[src/rtl/pzvip_tilelink_ad_tracker.sv]
`timescale 1ns/1ps
// pzvip_tilelink_ad_tracker
// Passive TileLink A/D tracker. Counts beats per message on both channels,
// keeps a per-source table of outstanding requests and checks every D
// response against the request that opened it. Drives no channel signals.
//
// Ports:
//   i_clk, i_rst_n             clock, asynchronous active-low reset
//   i_a_valid/ready/opcode/size/source   observed A channel
//   i_d_valid/ready/opcode/size/source   observed D channel
//   o_a_first/o_a_last         current A beat is first/last of its message (comb)
//   o_d_first/o_d_last         same for D
//   o_outstanding              number of valid table entries
//   o_error[4:0]               sticky: dup source, unexpected D, opcode
//                              mismatch, size mismatch, illegal opcode
//   o_error_pulse              one cycle after any cycle that set an error
//
// Build option: PZVIP_TILELINK_AD_TRACKER_TL_C_EN enables TL-C
// Acquire (A 6/7) and Grant/GrantData (D 4/5); otherwise they are illegal.
module pzvip_tilelink_ad_tracker #(
  parameter int DATA_WIDTH   = 64,
  parameter int SIZE_WIDTH   = 3,
  parameter int SOURCE_WIDTH = 4
) (
  input  logic                    i_clk,
  input  logic                    i_rst_n,
  input  logic                    i_a_valid,
  input  logic                    i_a_ready,
  input  logic [2:0]              i_a_opcode,
  input  logic [SIZE_WIDTH-1:0]   i_a_size,
  input  logic [SOURCE_WIDTH-1:0] i_a_source,
  input  logic                    i_d_valid,
  input  logic                    i_d_ready,
  input  logic [2:0]              i_d_opcode,
  input  logic [SIZE_WIDTH-1:0]   i_d_size,
  input  logic [SOURCE_WIDTH-1:0] i_d_source,
  output logic                    o_a_first,
  output logic                    o_a_last,
  output logic                    o_d_first,
  output logic                    o_d_last,
  output logic [SOURCE_WIDTH:0]   o_outstanding,
  output logic [4:0]              o_error,
  output logic                    o_error_pulse
);
  localparam int NSRC    = 2**SOURCE_WIDTH;
  localparam int BEAT_LG = $clog2(DATA_WIDTH/8);
  localparam int CNT_W   = 2**SIZE_WIDTH;  // holds up to 2**(2**SIZE_WIDTH-1) beats
  localparam int OW      = SOURCE_WIDTH+1;
`ifdef PZVIP_TILELINK_AD_TRACKER_TL_C_EN
  localparam logic TLC   = 1'b1;
  localparam int   CLS_W = 3;
`else
  localparam logic TLC   = 1'b0;
  localparam int   CLS_W = 2;
`endif
  localparam logic [CNT_W-1:0] ONE = 1;

  // Index of the last beat: 0 unless the message carries more bytes than one beat.
  function automatic logic [CNT_W-1:0] last_idx(logic data, logic [SIZE_WIDTH-1:0] size);
    int sh;
    sh = int'(size) - BEAT_LG;
    if (data && sh > 0) return (ONE << sh) - ONE;
    return '0;
  endfunction

  // Expected D class, stored as the D opcode it must match (Grant class = 4).
  function automatic logic [CLS_W-1:0] exp_cls(logic [2:0] op);
    logic [CLS_W-1:0] c;
    c = '0;
    case (op)
      3'd2, 3'd3, 3'd4: c = CLS_W'(1);
      3'd5:             c = CLS_W'(2);
`ifdef PZVIP_TILELINK_AD_TRACKER_TL_C_EN
      3'd6, 3'd7:       c = CLS_W'(4);
`endif
      default:          c = '0;
    endcase
    return c;
  endfunction

  function automatic logic cls_ok(logic [CLS_W-1:0] cls, logic [2:0] op);
`ifdef PZVIP_TILELINK_AD_TRACKER_TL_C_EN
    if (cls == CLS_W'(4)) return (op == 3'd4) || (op == 3'd5);
`endif
    return op == 3'(cls);
  endfunction

  logic [CNT_W-1:0] a_cnt_q, a_cnt_d, d_cnt_q, d_cnt_d;
  logic [NSRC-1:0] vld_q, vld_d;
  logic [NSRC-1:0][CLS_W-1:0] cls_q, cls_d;
  logic [NSRC-1:0][SIZE_WIDTH-1:0] size_q, size_d;
  logic [OW-1:0] out_q, out_d;
  logic [4:0] err_q, err_set;
  logic pulse_q;

  logic a_fire, a_legal, a_data, d_fire, d_legal, d_data, d_trk;
  logic d_old_v, d_rel_old, a_dup, a_try, a_alloc, byp, d_v, d_rel;
  logic [CLS_W-1:0] a_cls, d_cls;
  logic [SIZE_WIDTH-1:0] d_sz;

  assign a_fire  = i_a_valid & i_a_ready;
  assign a_legal = (i_a_opcode < 3'd6) | TLC;
  assign a_data  = a_legal & (i_a_opcode <= 3'd3);
  assign d_fire  = i_d_valid & i_d_ready;
  assign d_legal = (i_d_opcode == 3'd0) | (i_d_opcode == 3'd1) | (i_d_opcode == 3'd2) |
                   (i_d_opcode == 3'd6) |
                   (TLC & ((i_d_opcode == 3'd4) | (i_d_opcode == 3'd5)));
  assign d_data  = d_legal & ((i_d_opcode == 3'd1) | (i_d_opcode == 3'd5));
  assign d_trk   = d_fire & d_legal & (i_d_opcode != 3'd6);  // ReleaseAck untracked

  assign o_a_first = (a_cnt_q == '0);
  assign o_a_last  = (a_cnt_q == last_idx(a_data, i_a_size));
  assign o_d_first = (d_cnt_q == '0);
  assign o_d_last  = (d_cnt_q == last_idx(d_data, i_d_size));

  assign a_cls = exp_cls(i_a_opcode);

  // A release of an existing entry is resolved first so a same-cycle
  // allocation on that source is not a duplicate.
  assign d_old_v   = vld_q[i_d_source];
  assign d_rel_old = d_trk & o_d_last & d_old_v;
  assign a_dup     = vld_q[i_a_source] & ~(d_rel_old & (i_d_source == i_a_source));
  assign a_try     = a_fire & o_a_first & a_legal;
  assign a_alloc   = a_try & ~a_dup;
  // D lookup sees an allocation made in the same cycle on an empty slot.
  assign byp       = a_alloc & (i_a_source == i_d_source) & ~d_old_v;
  assign d_v       = d_old_v | byp;
  assign d_cls     = byp ? a_cls : cls_q[i_d_source];
  assign d_sz      = byp ? i_a_size : size_q[i_d_source];
  assign d_rel     = d_trk & o_d_last & d_v;

  always_comb begin
    err_set    = '0;
    err_set[0] = a_try & a_dup;
    err_set[1] = d_trk & o_d_first & ~d_v;
    err_set[2] = d_trk & o_d_first & d_v & ~cls_ok(d_cls, i_d_opcode);
    err_set[3] = d_trk & o_d_first & d_v & (i_d_size != d_sz);
    err_set[4] = (a_fire & ~a_legal) | (d_fire & ~d_legal);
  end

  always_comb begin
    vld_d  = vld_q;
    cls_d  = cls_q;
    size_d = size_q;
    if (d_rel) vld_d[i_d_source] = 1'b0;
    if (a_alloc) begin
      // A bypassed request closed by its own single-beat response stays free.
      if (!(byp && d_rel)) vld_d[i_a_source] = 1'b1;
      cls_d[i_a_source]  = a_cls;
      size_d[i_a_source] = i_a_size;
    end
    case ({a_alloc, d_rel})
      2'b10:   out_d = out_q + OW'(1);
      2'b01:   out_d = out_q - OW'(1);
      default: out_d = out_q;
    endcase
    a_cnt_d = a_cnt_q;
    if (a_fire) a_cnt_d = o_a_last ? '0 : a_cnt_q + ONE;
    d_cnt_d = d_cnt_q;
    if (d_fire) d_cnt_d = o_d_last ? '0 : d_cnt_q + ONE;
  end

  always_ff @(posedge i_clk or negedge i_rst_n) begin
    if (!i_rst_n) begin
      a_cnt_q <= '0;
      d_cnt_q <= '0;
      vld_q   <= '0;
      cls_q   <= '0;
      size_q  <= '0;
      out_q   <= '0;
      err_q   <= '0;
      pulse_q <= 1'b0;
    end else begin
      a_cnt_q <= a_cnt_d;
      d_cnt_q <= d_cnt_d;
      vld_q   <= vld_d;
      cls_q   <= cls_d;
      size_q  <= size_d;
      out_q   <= out_d;
      err_q   <= err_q | err_set;
      pulse_q <= |err_set;
    end
  end

  assign o_outstanding = out_q;
  assign o_error       = err_q;
  assign o_error_pulse = pulse_q;
endmodule

[config.mk]
export PLATFORM = asap7
export DESIGN_NAME = pzvip_tilelink_ad_tracker
export DESIGN_NICKNAME = d
export VERILOG_FILES = /design/src/rtl/pzvip_tilelink_ad_tracker.sv
export SDC_FILE = /design/constraint.sdc
export NUM_CORES = 1
export LEC_CHECK = 0
export BUFFER_PORTS_ARGS = -buffer_cell BUFx2_ASAP7_75t_R
export CAP_MARGIN = 10
export CORE_ASPECT_RATIO = 0.8
export CORE_MARGIN = 1
export CORE_UTILIZATION = 35
export CORNER = WC
export DETAILED_ROUTE_END_ITERATION = 8
export GPL_ROUTABILITY_DRIVEN = 0
export GPL_TIMING_DRIVEN = 0
export PLACE_DENSITY_LB_ADDON = 0.25
export SLEW_MARGIN = 20
export SYNTH_ARGS = -nofsm -noshare
export SYNTH_HDL_FRONTEND = slang
export SYNTH_SLANG_ARGS = --single-unit
[constraint.sdc]
# times in ps, capacitances in fF
create_clock -name i_clk -period 730 [get_ports i_clk]
set_clock_uncertainty 5 [all_clocks]
set_input_delay 73 -clock i_clk [delete_from_list [all_inputs] [get_ports i_clk]]
set_output_delay 73 -clock i_clk [all_outputs]
set_load 5 [all_outputs]
==> impl_metrics.py <==
metrics = {
    "run_status": {
        "status": "finished, final reports clean",
    },
    "sta": {
        "timing_hold_violations_final": 0,
        "fmax_ghz": 1.43,
        "tightest_slew_ps": 185,
        "drv_slew": 0,
        "rsz0062_at_grt": "false",
        "tns_ps": 0,
        "slew_headroom": 0.423,
        "setup_viol_count_final": 0,
        "timing.final.crit_period_ps": 702,
        "finalCritPeriodShare": 0.961,
    },
    "run": {
        "maxCapViolCount": 0,
    },
    "yosys": {
        "yosysWarnings": 1,
        "syn_avg_cell_area_um2": 0.137,
        "ys_seq_area_frac": 0.436,
        "synth_compound_area_frac": 0.230,
        "synth_cell_types": 36,
        "synth_comb_area_leader": "compound AO/OA/AOI/OAI gates",
        "synth-simple-area-share": 0.226,
        "synth_xor_area_frac": 0.0332,
        "ys_seq_elements": 123,
        "synthAdderAreaFrac": 0.00191,
        "synth_cells": 781,
        "netlist_area_um2": 107,
    },
    "clock_tree": {
        "clock_path_buffers": 2,
        "path_clk_slew_ps": 24,
        "cts_root_buf": "BUFx4",
        "clk_latency_ps": 127,
        "cts_tree": "built",
        "cts_made_buffers": 17,
        "cts.sinks": 123,
        "h-tree-depth": 4,
    },
    "layout": {
        "seqCellArea_um2": 46.6,
        "multiInputGateArea_um2": 52.8,
        "final_util": 0.418,
        "finalInstanceArea_um2": 126,
        "n_fill_cell": 1558,
        "nets": 999,
        "drive_gt1_frac": 0.340,
        "antenna_cells": 0,
        "areaGrowthSynthToFinish_pct": 17.5,
    },
    "critical_path": {
        "r2r-end": "o_outstanding[4]$_DFFE_PN0P_",
        "critPathCaptureType": "register",
        "cp.depth": 14,
        "required_ps": 816,
        "cp.arrival_ps": 788,
        "r2r_slack_ps": 28,
        "reg2reg_depth": 14,
        "cp_slowest_cell": "DFFASRHQNx1",
        "critPathKind": "register to register",
        "setup.worst_path.start": "vld_q[15]$_DFF_PN0_",
        "cp_common_cell": "BUFx6f",
        "crit_chain": "NAND2x1, OA211x2, OR5x1, AND4x1, BUFx6f, AND4x2, OAI21x1, BUFx6f, AND2x2, FAx1, INVx1, AND5x1, AO21x1, XNOR2x2",
        "max_stage_delay_ps": 111,
        "path_delay_family": "simple AND/OR/NAND/NOR gates",
        "crit_fanout": 10,
        "cp-start-kind": "register",
        "path_buf_inv": 3,
        "timing.rr.start": "vld_q[15]$_DFF_PN0_",
        "critPathCapture": "o_outstanding[4]$_DFFE_PN0P_",
    },
    "global_route": {
        "grt_pass1_wl_um": 3840,
        "grt_start_max_net_pins": 50,
        "first_global_vias": 6948,
        "overflow": 0,
        "grt_usage": 0.0823,
    },
    "routing": {
        "m4WireLength_um": 196,
        "dr.first_iter.drc_count": 239,
        "drc": 0,
        "wl_m2_um": 1150,
        "wl_m3_um": 1120,
        "viasPerCell": 7.21,
        "drtAntennaViolNets": 0,
        "vias": 7915,
        "detail_route.first_pass.iterations": 4,
        "wirelength_um": 2530,
        "wl_per_cell_um": 2.30,
    },
    "place": {
        "numPortBuffers": 38,
        "place_area_um2": 119,
        "dp_hpwl_um": 1840,
    },
    "pwr": {
        "p_leak_nw": 1360,
        "max-vdd-ir-drop_mv": 1.06,
        "power_density_nw_per_um2": 3140,
    },
    "die": {
        "core_um2": 300,
        "die_h_um": 17.6,
        "initial_utilization": 0.356,
        "rows": 57,
        "die_w_um": 21.5,
        "die_area_um2": 380,
        "io_pins": 41,
    },
    "hold_path": {
        "hp-class": "input port to register",
    },
}
## how the worst min path moves through the flow
| stage | slack, ps | cells after the start | from | endpoint |
|---|---|---|---|---|
| detailed placement | 78 | 1 | i_rst_n | size_q[47]$_DFFE_PN0P_ |
| floorplan | 40 | 0 | i_rst_n | a_cnt_q[0]$_DFFE_PN0P_ |
| global route | 1 | 4 | i_d_ready | d_cnt_q[1]$_DFFE_PN0P_ |
| CTS | 1 | 4 | i_d_ready | d_cnt_q[1]$_DFFE_PN0P_ |
| global placement | 95 | 1 | a_cnt_q[1]$_DFFE_PN0P_ | a_cnt_q[1]$_DFFE_PN0P_ |
| finish | 4 | 4 | i_a_valid | a_cnt_q[2]$_DFFE_PN0P_ |
## cell usage in the layout (no fill, tap or decap), types with 2 or more instances in the layout
master	netlist	final
INVx1	83	83
OAI21x1	23	23
NOR2x1	21	20
AO21x1	64	64
TIEHIx1	1	123
AND3x1	16	16
OA211x2	50	50
OA21x2	78	78
BUFx10	0	21
OR4x1	9	9
AOI21x1	10	10
OR3x1	43	43
AND4x1	6	6
NAND2x1	119	118
NOR3x1	3	3
AND5x1	3	2
XNOR2x2	13	13
BUFx24	0	2
OR5x1	3	3
BUFx8	0	2
AND2x2	21	21
OA22x2	2	2
BUFx2	41	93
DFFASRHQNx1	123	123
OA33x2	2	2
BUFx3	7	6
BUFx6f	3	4
XOR2x2	8	8
OR2x2	19	19
## cell type report
class                           instances  share of cell area
Timing Repair Buffer                   50              0.0357
Clock inverter                          3             0.00209
Buffer                                 51              0.0326
Tap cell                              114              0.0265
Sequential cell                       123               0.371
Tie cell                              123              0.0429
Inverter                               84              0.0294
Clock buffer                           28              0.0393
Multi-Input combinational cell        522               0.420
## worst register-to-register path: cells and delay by family, from the launching register on
kind,cells,stage delay (ps)
AO/OA/AOI/OAI,3,100
buffers and inverters,3,102
adder cells (fa/ha/maj),1,49
XOR/XNOR,1,43
AND/OR/NAND/NOR,6,259
flip-flops,1,111
## state kept, by name, summed over array words and instances, names as in the netlist
| register | flops |
|---|---|
| a_cnt_q | 8 |
| o_error | 5 |
| d_cnt_q | 8 |
| cls_q | 32 |
| o_outstanding | 5 |
| size_q | 48 |
| vld_q | 16 |
| o_error_pulse | 1 |
## report_power, final
group / internal (W) / switching, W / leakage (nW)
combinational: 0.0000329 / 0.0000375 / 918
clock: 0.000108 / 0.0000631 / 103
sequential: 0.000141 / 0.00000970 / 338
total: 0.000283 / 0.000110 / 1360
## what timing repair did
| action | 4_1_cts | 5_1_grt |
|---|---|---|
| setup endpoints to repair | 3 | 3 |
| hold endpoints to repair | 27 | 0 |
| resized for setup | 3 | 2 |
| hold buffers | 5 | 0 |
| gates cloned | 0 | 0 |
| pin swaps | 0 | 1 |
| setup buffers | 1 | 4 |
## logic make-up after synthesis
| group | Yosys count |
|---|---|
| xor+xnor | 22 |
| compound gates | 233 |
| fa+ha+maj | 1 |
| other cells | 1 |
| simple gates | 266 |
| buf+inv | 135 |
| flops | 123 |
## per-stage QoR
| stage | instances | total power (W) | worst slack, ps | hold slack [ps] |
|---|---|---|---|---|
| floorplan | 903 | 0.000209 | 5.95 | 39.8 |
| global placement | 1055 | 0.000223 | -39.3 | 95.1 |
| detailed placement | 1057 | 0.000224 | -38.4 | 77.8 |
| CTS | 1094 | 0.000396 | 1.43 | 1.44 |
| global route | 1098 | 0.000407 | 11.9 | 1.49 |
| finish | 1098 | 0.000394 | 28.3 | 4.12 |
## routing by layer
layer	global-route usage	vias to the layer above
M1	-	2885
M6	0	0
M4	0.0199	60
M7	0	-
M2	0.225	4558
M5	0.0182	2
M3	0.144	410
## cells in the mapped netlist (all sizes together)
library cell	instances	share of area
AND5	3	0.0033
OA21	78	0.074
XNOR2	14	0.021
OA22	2	0.0027
INV	84	0.035
OA31	1	0.0020
AO21	64	0.052
AND4	7	0.0068
DFFASRHQN	123	0.44
OR5	3	0.0033
OA33	2	0.0027
AOI21	10	0.011
AND2	21	0.017
FA	1	0.0019
AO211	1	0.0022
AO221	1	0.0014
NOR3	4	0.0072
AND3	16	0.013
BUF	51	0.038
OR3	43	0.035
OA211	50	0.055
XOR2	8	0.012
OAI21	23	0.025
NOR2	21	0.017
AO33	1	0.0014
NAND2	119	0.097
OR2	19	0.016
OR4	10	0.0097
TIEHI	1	0.00041
No activity file was read; power rests on OpenSTA's default activity.
